**src/rtl/hd6309_pkg.sv**
```systemverilog
// Shared types and helpers for the HD6309 DMA bus arbiter.
package hd6309_pkg;

  localparam int ARB_ID_W = 3;

  typedef enum logic [1:0] {
    IDLE     = 2'd0,
    REQ_WAIT = 2'd1,
    GRANT    = 2'd2,
    RELEASE  = 2'd3
  } arb_state_t;

  // Modular add on requester indices; the caller guarantees p < n and off < n.
  function automatic logic [ARB_ID_W-1:0] wrap_add(
    input logic [ARB_ID_W-1:0] p,
    input int                  off,
    input int                  n
  );
    int s;
    s = int'(p) + off;
    if (s >= n) s = s - n;
    return ARB_ID_W'(s);
  endfunction

endpackage

```
**src/rtl/hd6309_rr_pick.sv**
```systemverilog
// Combinational round-robin encoder: first set request at or after ptr, wrapping.
module hd6309_rr_pick
  import hd6309_pkg::*;
#(
  parameter int NREQ = 4
) (
  input  logic [NREQ-1:0]     req,
  input  logic [ARB_ID_W-1:0] ptr,
  output logic                valid,
  output logic [ARB_ID_W-1:0] win
);

  localparam logic [NREQ-1:0] ONE = {{(NREQ-1){1'b0}}, 1'b1};

  // Scan from the farthest offset down so the nearest set request wins last.
  always_comb begin
    valid = 1'b0;
    win   = '0;
    for (int i = NREQ - 1; i >= 0; i--) begin
      if (|(req & (ONE << wrap_add(ptr, i, NREQ)))) begin
        valid = 1'b1;
        win   = wrap_add(ptr, i, NREQ);
      end
    end
  end

endmodule

```
**src/rtl/hd6309_dma_arbiter.sv**
```systemverilog
// Round-robin DMA bus arbiter for the HD6309 bus, stepped by falling edges of E.
// Optional burst limit enabled by defining ARB_BURST_LIMIT_EN.
module hd6309_dma_arbiter
  import hd6309_pkg::*;
#(
  parameter int NREQ      = 4,
  parameter int MAX_BURST = 14,
  parameter int CNT_W     = 4
) (
  input  logic                CLK,
  input  logic                nRESET,
  input  logic                E,
  input  logic                BA,
  input  logic                BS,
  input  logic [NREQ-1:0]     REQ,
  output logic                nDMABREQ,
  output logic [NREQ-1:0]     GNT,
  output logic [ARB_ID_W-1:0] GNT_ID,
  output logic                BUSY
);

  localparam logic [NREQ-1:0] ONE = {{(NREQ-1){1'b0}}, 1'b1};

  if (NREQ < 2 || NREQ > 8 || MAX_BURST < 1 || MAX_BURST > 15 ||
      (1 << CNT_W) <= MAX_BURST) begin : g_param_check
    $error("hd6309_dma_arbiter: parameter out of range");
  end

  arb_state_t          state;
  logic                e_d;
  logic                tick;
  logic                rel_seen;
  logic [ARB_ID_W-1:0] rr_ptr;
  logic [CNT_W-1:0]    burst_cnt;
  logic                pick_valid;
  logic [ARB_ID_W-1:0] pick_id;
  logic                req_held;
  logic                limit_hit;
  logic                release_now;

  assign tick = e_d & ~E;

  hd6309_rr_pick #(
    .NREQ (NREQ)
  ) u_pick (
    .req   (REQ),
    .ptr   (rr_ptr),
    .valid (pick_valid),
    .win   (pick_id)
  );

  // GNT is one-hot on the current master, so masking REQ with it reads that master's request.
  assign req_held = |(REQ & GNT);

`ifdef ARB_BURST_LIMIT_EN
  assign limit_hit = (burst_cnt == CNT_W'(MAX_BURST - 1));
`else
  assign limit_hit = 1'b0;
`endif

  assign release_now = ~req_held | limit_hit;

  always_ff @(posedge CLK or negedge nRESET) begin
    if (!nRESET) begin
      e_d       <= 1'b0;
      state     <= IDLE;
      nDMABREQ  <= 1'b1;
      GNT       <= '0;
      GNT_ID    <= '0;
      BUSY      <= 1'b0;
      rr_ptr    <= '0;
      burst_cnt <= '0;
      rel_seen  <= 1'b0;
    end else begin
      e_d <= E;
      if (tick) begin
        unique case (state)
          IDLE: begin
            if (|REQ) begin
              state    <= REQ_WAIT;
              nDMABREQ <= 1'b0;
              BUSY     <= 1'b1;
            end
          end

          REQ_WAIT: begin
            if (BA && BS) begin
              if (pick_valid) begin
                state     <= GRANT;
                GNT       <= ONE << pick_id;
                GNT_ID    <= pick_id;
                burst_cnt <= '0;
              end else begin
                state    <= RELEASE;
                nDMABREQ <= 1'b1;
                rel_seen <= 1'b0;
              end
            end
          end

          GRANT: begin
            if (burst_cnt != '1) burst_cnt <= burst_cnt + 1'b1;
            if (release_now) begin
              state    <= RELEASE;
              GNT      <= '0;
              nDMABREQ <= 1'b1;
              rr_ptr   <= wrap_add(GNT_ID, 1, NREQ);
              rel_seen <= 1'b0;
            end
          end

          RELEASE: begin
            // Hand the CPU at least one full bus cycle after it retakes the bus.
            if (rel_seen) begin
              state    <= IDLE;
              BUSY     <= 1'b0;
              rel_seen <= 1'b0;
            end else if (!BA) begin
              rel_seen <= 1'b1;
            end
          end

          default: begin
            state    <= IDLE;
            GNT      <= '0;
            nDMABREQ <= 1'b1;
            BUSY     <= 1'b0;
          end
        endcase
      end
    end
  end

endmodule

```
**config.mk**
```make
export PLATFORM = ihp-sg13g2
export DESIGN_NAME = hd6309_dma_arbiter
export DESIGN_NICKNAME = d
export VERILOG_FILES = /design/src/rtl/hd6309_pkg.sv /design/src/rtl/hd6309_rr_pick.sv /design/src/rtl/hd6309_dma_arbiter.sv
export SDC_FILE = /design/constraint.sdc
export NUM_CORES = 1
export LEC_CHECK = 0
export BUFFER_PORTS_ARGS = -buffer_cell sg13g2_buf_2
export CAP_MARGIN = 20
export CORE_AREA = 22 22 85 88
export DETAILED_ROUTE_END_ITERATION = 10
export DIE_AREA = 0 0 107 110
export GPL_ROUTABILITY_DRIVEN = 0
export PLACE_DENSITY = 0.63
export SYNTH_ARGS = -nofsm -noshare
export SYNTH_HDL_FRONTEND = slang
export SYNTH_SLANG_ARGS = --single-unit
```
**constraint.sdc**
```tcl
create_clock -name CLK -period 0.9 [get_ports CLK]
set_input_delay 0.09 -clock CLK [delete_from_list [all_inputs] [get_ports CLK]]
set_output_delay 0.09 -clock CLK [all_outputs]
set_load 0.01 [all_outputs]
```
# Word level (Yosys, flattened, before mapping)
# Index checks and enable logic that the tools add are counted.
[classes]
addsub = 9
n_mul = 0
div_mod_pow = 0
n_lt_le_gt_ge = 5
eq_ne = 9
shift = 5
muxes = 37
bitwise = 8
reduce_logical = 19
[op_table]
columns = ["op", "count"]
rows = [
  ["$mux W3", 9],
  ["$reduce_or A4 Y1", 6],
  ["$and A4 B4 Y4", 5],
  ["$shl A1 B3 Y4 const A", 5],
  ["$ge A4 B3 Y1 const B", 4],
  ["$mux W1", 16],
  ["$reduce_and A5 Y1", 3],
  ["$sub A3 B3 Y3 const B", 5],
  ["$mux W4", 3],
  ["$ne A2 B2 Y1 const B", 6],
  ["$add A3 B1 Y4 const B", 2],
  ["$add A3 B2 Y4 const B", 2],
  ["$mux W2", 4],
  ["$pmux W2 S4", 1],
  ["$pmux W4 S2", 1],
  ["$reduce_and A4 Y1", 2],
  ["$pmux W1 S3", 2],
  ["$reduce_and A6 Y1", 1],
  ["$reduce_bool A3 Y1", 2],
  ["$eq A2 B2 Y1 const B", 2],
  ["$reduce_bool A2 Y1", 2],
  ["$ge A3 B3 Y1 const B", 1],
  ["$reduce_and A3 Y1", 1],
  ["$eq A2 B1 Y1 const B", 1],
  ["5 further kinds", 6],
]
[totals]
ff_bits = 16
latch_bits = 0
ram_bits = 0
mem_bits_ro = 0
in_bits = 9
output_inout_bits = 9
word_cells = 100
mem_count = 0

# Longest topological paths before layout
# Gate-level depths: netlist (run 1).
[depth]
depth_word = 14
ltp_mapped = 5
ltp_nobuf = 4

# Modules after synthesis
# From an unflattened synthesis (run 1), not the netlist that was laid out.
[hier_totals]
hier_cells = 108
hier_area_um2 = 1698.1
[modules_own_cells]
columns = ["module", "n_inst", "cells_each", "area_each_um2", "seq_area_each_um2"]
rows = [
  ["hd6309_dma_arbiter", 1, 78, 1435.1, 783.8],
  ["hd6309_rr_pick", 1, 30, 263.1, 0.0],
]

# Worst setup path after synthesis (run 1)
# OpenSTA, ideal clock, no wires.
[synth_timing]
path_kind = "reg-to-reg"
from = "register state[0]"
to = "register GNT[1]"
setup_time_ns = 0.117
arrival_ns = 0.754
required_ns = 0.783
path_slack_ns = 0.029
stages_incl_launch_ff = 5
path_buffers = 0
period_less_slack_ns = 0.871
path_cell_list = "dfrbpq_1 nand3b_1 or4_2 a21oi_1 a21o_1"
[synth_via]
elab_chain_cells = 3
word_cells_on_any_way = 8
classes_between = "eq/ne (5); mux (1); reduce/logical (2)"
[synth_rtl]
columns = ["item", "line_no", "source"]
rows = [
  ["start, declared", "hd6309_dma_arbiter.sv:29", "arb_state_t state;"],
  ["start signal, assigned", "hd6309_dma_arbiter.sv:66", "state <= IDLE;"],
  ["start signal, assigned", "hd6309_dma_arbiter.sv:80", "state <= REQ_WAIT;"],
  ["start signal, assigned", "hd6309_dma_arbiter.sv:89", "state <= GRANT;"],
  ["$eq A2 B2 Y1 or $eq A2 B1 Y1 (tied branches)", "hd6309_dma_arbiter.sv:77", "unique case (state)"],
  ["$ne A2 B2 Y1 (no source line) or $reduce_bool A2 Y1 (tied branches)", "--", ""],
  ["$reduce_and A5 Y1 (no source line)", "--", ""],
  ["end signal, assigned", "hd6309_dma_arbiter.sv:90", "GNT <= ONE << pick_id;"],
  ["end, declared", "hd6309_dma_arbiter.sv:17", "output logic [NREQ-1:0] GNT,"],
]
# Several ways; a longest one is shown, not always the timed one.
# A chain may end at the register's enable or synchronous reset.

# Final worst setup path (run 1)
[layout_timing]
from = "register e_d"
to = "register GNT[3]"
[layout_via]
elab_chain_cells = 2
[layout_rtl]
columns = ["item", "line_no", "source"]
rows = [
  ["start, declared", "hd6309_dma_arbiter.sv:30", "logic e_d;"],
  ["start signal, assigned", "hd6309_dma_arbiter.sv:65", "e_d <= 1'b0;"],
  ["start signal, assigned", "hd6309_dma_arbiter.sv:75", "e_d <= E;"],
  ["$and A1 B1 Y1", "hd6309_dma_arbiter.sv:41", "assign tick = e_d & ~E;"],
  ["$reduce_and A5 Y1 (no source line)", "--", ""],
]
# Every way passes these cells.

==> results of run 1 <==
==> cell usage in the layout, fill, tap and decap left out, types with 3 or more instances in the layout <==
master    instances
buf_1            31
o21ai_1           6
a21o_1            5
dfrbpq_2          4
dfrbpq_1         10
nor3_1            3
a221oi_1          5
a22oi_1           3
inv_1            13
a21oi_1           9
buf_2            26
mux2_1            3
nand2_1           7
nor2b_1           4
nor4_2            3
nand2b_1          4
==> cell families (layout without fill, tap and decap cells) <==
| kind of cell | count (synthesis) | count (layout) | share of synthesized area (%) |
|---|---|---|---|
| AND/OR/NAND/NOR | 37 | 37 | 24.1 |
| flip-flops | 14 | 14 | 44.2 |
| other | 1 | 1 | 0.467 |
| buffers and inverters | 16 | 72 | 6.08 |
| AO/OA/AOI/OAI | 30 | 30 | 20.8 |
| multiplexers | 3 | 3 | 3.50 |
| XOR/XNOR | 1 | 1 | 0.935 |
==> routing by layer <==
layer   GRT usage, %  part of all wire (%)
Metal2          11.9                    57
Metal3          6.11                    39
Metal4         0.204                   3.3
Metal5             0                     0
==> what timing repair did <==
item,4_1_cts,5_1_grt
resized for setup,4,14
setup endpoints to repair,9,12
setup buffers,5,1
pin swaps,5,5
endpoints found under the hold margin,0,1
hold buffers,0,1
==> worst max-delay path by stage <==
stage             start  endpoint  slack, ns  depth (start not counted)
2_1_floorplan  state[0]    GNT[1]       0.03                          4
3_3_place_gp        e_d    GNT[3]      -0.03                          6
3_5_place_dp        e_d    GNT[0]      -0.06                          6
4_1_cts             e_d    GNT[3]      -0.04                          5
5_1_grt             e_d    GNT[2]      -0.15                          5
6_report            e_d    GNT[3]      -0.07                          5
==> through the flow <==
step / power (W) / setup slack, ns / utilization, % / TNS (ns) / std cells
after floorplan: 0.00175 / 0.0293 / - / 0 / 102
after global placement: 0.00210 / -0.0349 / 47.5 / -0.138 / 148
after detailed placement: 0.00213 / -0.0561 / 47.5 / -0.339 / 148
after CTS: 0.00233 / -0.0423 / 49.3 / -0.181 / 156
after global routing: 0.00255 / -0.149 / 51.3 / -0.926 / 158
final: 0.00239 / -0.0674 / 51.3 / -0.291 / 158
==> area by class of cell <==
type,count,area (um2)
clock buffers,3,27.2
fillers,252,1970
inverters,13,70.8
multi-input cells,71,811
flip-flops and latches,14,693
tie cells,1,7.26
repair buffers,56,464
==> flip-flops by register name, indices dropped and copies added, names as in the netlist <==
signal / cells
rr_ptr: 2
rel_seen: 1
state: 2
nDMABREQ: 1
BUSY: 1
GNT: 4
GNT_ID: 2
e_d: 1
==> power by group through the flow <==
| stage | combinational [W] | sequential [W] | clock, W |
|---|---|---|---|
| after floorplan | 0.000472 | 0.00128 | 0 |
| after global placement | 0.000831 | 0.00127 | 0 |
| after detailed placement | 0.000850 | 0.00128 | 0 |
| after CTS | 0.000865 | 0.00127 | 0.000195 |
| after global routing | 0.00104 | 0.00128 | 0.000220 |
| final | 0.000930 | 0.00127 | 0.000188 |
==> impl_results.md, run 1 <==
* Dominant synthesized flop cell: dfrbpq_1
* RSZ-0062 raised after global routing: yes
* Cell Area, Synth at between 1500 and 2000 um2
* H-tree levels at 1
* Largest net degree at the start of global routing at 9
* Top cells by count, synth: dfrbpq_1, inv_1, a21oi_1, nand2_1
* Sw Ratio at a little under a third
* Wire length on Metal4 at between 100 and 150 um
* Worst R2R Setup Slack at -0.07 ns
* Fin Hold WS at 0.162 ns
* Layout Nets at about 170
* Post-synth top area cell: dfrbpq_1
* CP Capture Type: flop
* Tap cells at 0
* Worst r2r path cells at 5
* First-pass GRT wire length at about 5600 um
* YS warnings at 1
* Sequential share of power at 53.2%
* CTS root buffer: buf_2
* CP max stage delay at 0.21 ns
* Vias in the first global route at between 900 and 1k
* HPWL after DPL at around 2800 um
* Clock Latency Late Sink at ~0.17 ns
* DIE AREA at around 12000 um2
* Core Region at between 4000 and 5000 um2
* Max-Cap Viols at 0
* Routed vias/inst at approximately 5.8
* # DRC at 0
* Post-synthesis sequential area ratio at about 44%
* Placed Area at roughly 1900 um2
* Top cells by area, synth: dfrbpq_1, a21oi_1, a221oi_1, inv_1, a21o_1
* Metal2 wire length at a little over 2000 um
* Count leader, synth: dfrbpq_1
* Post-Route WL at 3570 um
* CP max FO at 3
* Chip height at ~110 um
* RR Startpoint: e_d
* CTS tree: done
* Mapped Cells at 102
* Seq cells post-synth at 14
* Reg2Reg Capture Point: GNT[3]
* Fin. Hold Viols at 0
* Tcrit/Tclk final at 107%
* Initial antenna violation count at 0
* Layout cell share with drive strength beyond 1 at around 28%
* Area grow syn2layout at 33.5%
* Slowest-stage cell, CP: dfrbpq_2
* Synth cell types at 27
* Final Critical Period at between 0.9 and 1 ns
* PD cells at around 1200 nW/um2
* CTS max path bufs at 2
* Comb pwr share at between 30% and 40%
* Worst relative slew slack at approximately 93%
* Port Buffer Count at 16
* Switch Pwr at roughly 0.00073 W
* Total GRT Usage at about 4.4%
* 1st-iter DRT viols at between 40 and 50
* Req. time, crit path at a little under 1 ns
* Fmax at slightly above 1000 MHz
* Area share of the largest cell type after synthesis at 44.2%
* DR WL Metal3 at between 1000 and 1500 um
* Pins over their fanout limit at 0
* Initial Utilization at about two fifths
* Hold WC Path Type: in -> async
* Syn nets at ~110
* Fin. max-slew vios at 0
* Sink Count at 14
* Internal power at 0.00165 W
* Row Count at 17
* Leakage power at around 130 nW
* Tightest Pin Transition at 0.178 ns
* Design area at roughly 2100 um2
* Worst-path cell chain: nand3b_1 > buf_2 > nor2_2 > and4_1 > a21o_1
* Die W at 107 um
* Ports at 18
* Worst Slack Setup Final at -0.0674 ns
* Clock group share of total power at about 7.9%
* Final setup viols at 6
* Outcome: finished, violations left
* Cell class contributing the biggest share of worst-path delay: simple AND/OR/NAND/NOR gates
* Reg clk slew, reported paths at around 0.08 ns
* CP Data Arrival Time at approximately 1.0 ns
* Wire per inst at 22.6 um
* DRT Pass-1 Iters at 4
* # diodes at 0
* Clk_skew at 0.00349 ns
* Synth Area per Inst at between 15 and 20 um2
* ANT nets after route at 0
* DR vias at a little over 900
* CTS Buf Count at 3
* Critical path startpoint category: flop
* Worst path bufs/invs at 1
* Setup CP Type: reg -> reg
* Failing checks: negative setup slack
* Grt ovf at 0
* Maximum vdd drop at approximately 12000 uV
No activity file was read; power rests on OpenSTA's default activity.
==> run 2: changes to the inputs <==
CORE_AREA = 18 18 81 84   (was 22 22 85 88)
DIE_AREA = 0 0 99 102   (was 0 0 107 110)
==> run 2 against run 1 <==
The run still ends with negative setup slack unresolved; non-clock buffer count down 8; register-to-register slack better by 0.04 ns; total power down 2.6%; global-route usage up 0.28 points; utilization down 1.5 points; largest power group unchanged.
==> impl_results.md, run 2 (same netlist as run 1, synthesis figures left out) <==
* H-tree levels at 1
* CP max FO at 3
* Largest net degree at the start of global routing at 9
* Initial antenna violation count at 0
* CP Data Arrival Time at 0.99 ns
* Fin. max-slew vios at 0
* Hold WC Path Type: in -> reg
* DIE AREA at 10100 um2
* PD cells at between 1000 and 1500 nW/um2
* Total GRT Usage at under 10%
* Number of flip-flops in the largest register at 4
* Post-Route WL at around 3200 um
* Fin Hold WS at approximately 0.017 ns
* Clock group share of total power at about 8%
* CTS root buffer: buf_2
* Leakage power at 134 nW
* Filler cell count at 249
* Wire length on Metal4 at roughly 98 um
* DR vias at 874
* Worst R2R Setup Slack at -0.03 ns
* Critical path startpoint category: flop
* Req. time, crit path at approximately 0.96 ns
* # DRC at 0
* Routed vias/inst at between 5 and 6
* Layout cell share with drive strength beyond 1 at 28.0%
* CTS tree: done
* Die W at 99 um
* Reg clk slew, reported paths at approximately 0.080 ns
* Sw Ratio at 29.8%
* Hold Startpoint: E
* Chip height at roughly 100 um
* Hold path depth at 1
* CTS Buf Count at 3
* Comb pwr share at a little under two fifths
* Maximum vdd drop at around 5800 uV
* HPWL after DPL at between 2000 and 3000 um
* Max-Cap Viols at 0
* Final setup viols at 4
* Tightest Pin Transition at about 0.16 ns
* Row Count at 17
* Port Buffer Count at 16
* Worst Slack Setup Final at -0.0316 ns
* Fin. Hold Viols at 0
* CTS max path bufs at 2
* Wire per inst at roughly 22 um
* RSZ-0062 raised after global routing: yes
* Sum Neg Setup Slack at -0.103 ns
* CP Capture Type: flop
* Grt ovf at 0
* DR WL Metal3 at about 1300 um
* Reg2Reg Capture Point: GNT[3]
* Ports at 18
* Pins over their fanout limit at 0
* Clk_skew at about 0.00043 ns
* Fmax at 1070 MHz
* Sink Count at 14
* ANT nets after route at 0
* Tap cells at 0
* First-pass GRT wire length at approximately 5300 um
* Most flop-heavy register: GNT
* RR Startpoint: e_d
* Worst relative slew slack at between 90% and 100%
* Clock Latency Late Sink at approximately 0.17 ns
* Area grow syn2layout at 28.7%
* Initial Utilization at 38.7%
* Vias in the first global route at around 920
* 1st-iter DRT viols at 76
* Metal2 wire length at roughly 1800 um
* Most frequent cells in the layout: buf_2, buf_1, inv_1
* DRT Pass-1 Iters at 4
* Layout Nets at between 150 and 200
* Final Critical Period at around 0.93 ns
* Utilization after layout at between 40% and 50%
* Multi-input logic area at ~800 um2
* Worst r2r path cells at 5
* Sequential share of power at ~54%
* Internal power at about 0.0016 W
* Failing checks: negative setup slack
* Core Region at 4010 um2
* FF+latch area at 691 um2
* Switch Pwr at approximately 0.00069 W
* Outcome: finished, violations left
* # diodes at 0
* Hold Path End: e_d
* Tcrit/Tclk final at 104%
* Setup CP Type: reg -> reg
==> run 2: layer usage <==
metal,track usage (%),share of wire (%),vias up
Metal5,0,0,-
Metal3,6.58,41,20
Metal4,0,3.0,0
Metal1,-,-,470
Metal2,12.7,56,384
==> run 2: worst max-delay path, cell delays in order, from the launching register on <==
cell and delay (ns):
dfrbpq_1 0.20, nand3b_1 0.13, buf_1 0.10, nor2_2 0.07
and4_1 0.19, a21o_1 0.12
==> run 2: power groups by stage <==
stage	sequential, W	combinational [W]	clock (W)
2_1_floorplan	0.00128	0.000472	0
3_3_place_gp	0.00127	0.000825	0
3_5_place_dp	0.00127	0.000842	0
4_1_cts	0.00125	0.000853	0.000195
5_1_grt	0.00128	0.000995	0.000214
6_report	0.00126	0.000882	0.000187
==> run 2: per-stage QoR <==
step / power, W / instance area [um2] / instances / worst slack (ns)
after floorplan: 0.00175 / 1550 / 102 / 0.0293
after global placement: 0.00209 / 1890 / 144 / -0.0469
after detailed placement: 0.00211 / 1890 / 144 / -0.0714
after CTS: 0.00230 / 1940 / 149 / -0.0490
after global routing: 0.00249 / 2000 / 150 / -0.124
final: 0.00233 / 2000 / 150 / -0.0316
==> run 2: how the worst max path moves through the flow <==
stage,start,end,slack [ns],depth (start not counted)
after floorplan,state[0],GNT[1],0.03,4
after global placement,REQ[2],GNT[3],-0.05,6
after detailed placement,REQ[2],GNT[3],-0.07,6
after CTS,e_d,GNT[3],-0.05,5
after global routing,state[0],GNT[1],-0.12,6
final,e_d,GNT[3],-0.03,5
==> run 2: layout make-up <==
type                       count  area share (%)
timing repair buffer          48            20.2
multi-input combinational     71            39.9
inverter                      13            3.54
clock buffer                   3            1.36
tie                            1           0.363
sequential                    14            34.6
==> run 2: what timing repair did <==
item	4_1_cts	5_1_grt
resized for setup	2	12
setup endpoints to repair	5	12
hold buffers	0	0
setup buffers	2	1
pin swaps	4	8
==> run 3: changes to the inputs <==
CTS_BUF_LIST = sg13g2_buf_4 sg13g2_buf_8 sg13g2_buf_16   (was unset)
==> run 3 against run 2 <==
The run still ends with negative setup slack unresolved; total power grew 3.3%; sequential power about the same; hold slack gained 0.0027 ns; via count increased by 1.0%; register-to-register slack about the same; fmax shrank 0.13%; sequential share of layout area fell by 0.34 points; setup slack worse by 0.0013 ns; largest power group unchanged; routed wire length up 2.0%; final cell count grew 0.67%.
==> impl_results.md, run 3 (same netlist as run 1, synthesis figures left out) <==
* Ports at 18
* CTS Buf Count at 3
* Layout Nets at between 150 and 200
* Fin. Hold Viols at 0
* Outcome: finished, violations left
* Fin. max-slew vios at 0
* Leakage power at between 100 and 150 nW
* RSZ-0062 raised after global routing: yes
* Setup CP Type: reg -> reg
* Most flop-heavy register: GNT
* RR Startpoint: e_d
* CP Data Arrival Time at 1.00 ns
* Grt ovf at 0
* Chip height at 102 um
* Total power draw at around 0.0024 W
* Cell class contributing the biggest share of worst-path delay: compound AO/OA/AOI/OAI gates
* Clk_skew at about 0.0014 ns
* HPWL after DPL at about 2700 um
* CTS root buffer: buf_4
* Slowest-stage cell, CP: dfrbpq_1
* Largest net degree at the start of global routing at 9
* CP max FO at 4
* CTS tree: done
* DRT Pass-1 Iters at 4
* Commonest non-fill, non-tap cell in the layout: buf_1
* Worst r2r path cells at 6
* Tcrit/Tclk final at 104%
* Tap cells at 0
* Wire per inst at 21.8 um
* Utilization after layout at 50.4%
* Sink Count at 14
* CTS max path bufs at 2
* Core Region at between 4000 and 5000 um2
* Placed insts at between 100 and 150
* Pins over their fanout limit at 0
* H-tree levels at 1
* Post-Route WL at 3290 um
* Hold Buf Count CTS at 0
* First-pass GRT wire length at 5330 um
* Placed Area at about 1900 um2
* Hold WC Path Type: in -> reg
* Area grow syn2layout at 30.0%
* Initial Utilization at slightly below 40%
* Row Count at 17
* Fmax at 1070 MHz
* Req. time, crit path at between 0.9 and 1 ns
* Clock Latency Late Sink at around 0.17 ns
* # DRC at 0
* Die W at approximately 99 um
* Number of flip-flops in the largest register at 4
* Port Buffer Count at 16
* Tightest Pin Transition at 0.170 ns
* Layout cell share with drive strength beyond 1 at between 20 and 30%
* Hold Startpoint: E
* Worst-path cell chain: nand3b_1 > buf_1 > nor2_2 > buf_2 > a221oi_1 > a21o_1
* Failing checks: negative setup slack
* Hold path depth at 1
* Max-Cap Viols at 0
* ANT nets after route at 0
* CP Capture Type: flop
* CP max stage delay at 0.20 ns
* Worst relative slew slack at between 90% and 100%
* Reg2Reg Capture Point: GNT[1]
* DR vias at between 800 and 900
* PD cells at around 1200 nW/um2
* Worst R2R Setup Slack at -0.03 ns
* Critical path startpoint category: flop
* Final setup viols at 4
* Final Critical Period at roughly 0.93 ns
* Filler cell count at around 250
* Pre-CTS WS at -0.0714 ns
* Initial antenna violation count at 0
* Maximum vdd drop at between 5000 and 6000 uV
* # diodes at 0
* Vias in the first global route at 927
* 1st-iter DRT viols at 80
* Worst Slack Setup Final at -0.0329 ns
* Hold Path End: e_d
* Total GRT Usage at 4.75%
* Final cell count without fillers at 151
* Most frequent cells in the layout: buf_1, buf_2, inv_1
* DIE AREA at between 10000 and 15000 um2
* Reg clk slew, reported paths at about 0.050 ns
* Routed vias/inst at ~6
* Design area at 2020 um2
* Worst path bufs/invs at 2
## run 3: where the power goes
| part | switching (W) | internal [W] |
|---|---|---|
| Clock | 0.000124 | 0.000123 |
| Sequential | 0.000117 | 0.00115 |
| Combinational | 0.000462 | 0.000425 |
| Total | 0.000703 | 0.00170 |
## run 3: worst max path at each step
| stage | cells after the start | end | start | slack, ns |
|---|---|---|---|---|
| after floorplan | 4 | GNT[1] | state[0] | 0.03 |
| after CTS | 5 | GNT[3] | e_d | -0.05 |
| after global routing | 6 | GNT[1] | e_d | -0.10 |
| after global placement | 6 | GNT[3] | REQ[2] | -0.05 |
| after detailed placement | 6 | GNT[3] | REQ[2] | -0.07 |
| final | 6 | GNT[1] | e_d | -0.03 |
## run 3: final cells by class
type / instances / area [um2] / area share, %
repair buffers: 49 / 414 / 20.5
inverters: 13 / 70.8 / 3.50
flip-flops and latches: 14 / 691 / 34.2
multi-input cells: 71 / 793 / 39.3
tie cells: 1 / 7.26 / 0.359
clock buffers: 3 / 43.5 / 2.16
## run 3: timing repair
action                                  4_1_cts  5_1_grt
endpoints found under the setup margin        5       12
pin swaps                                     5        9
setup buffers                                 4        2
resized for setup                             2       12
hold endpoints to repair                      0        0
## run 3: metrics by stage
stage          hold WS [ns]  TNS (ns)
6_report             0.0200    -0.109
5_1_grt             0.00890    -0.478
4_1_cts              0.0157    -0.201
3_5_place_dp          0.205    -0.295
3_3_place_gp          0.199    -0.255
2_1_floorplan         0.122         0
## run 3: routing by layer
| metal | wire length (um) | vias up | global-route usage, % |
|---|---|---|---|
| Metal5 | 0 | - | 0 |
| Metal4 | 77 | 0 | 0 |
| Metal3 | 1320 | 18 | 6.54 |
| Metal2 | 1890 | 393 | 13.1 |
| Metal1 | - | 472 | - |
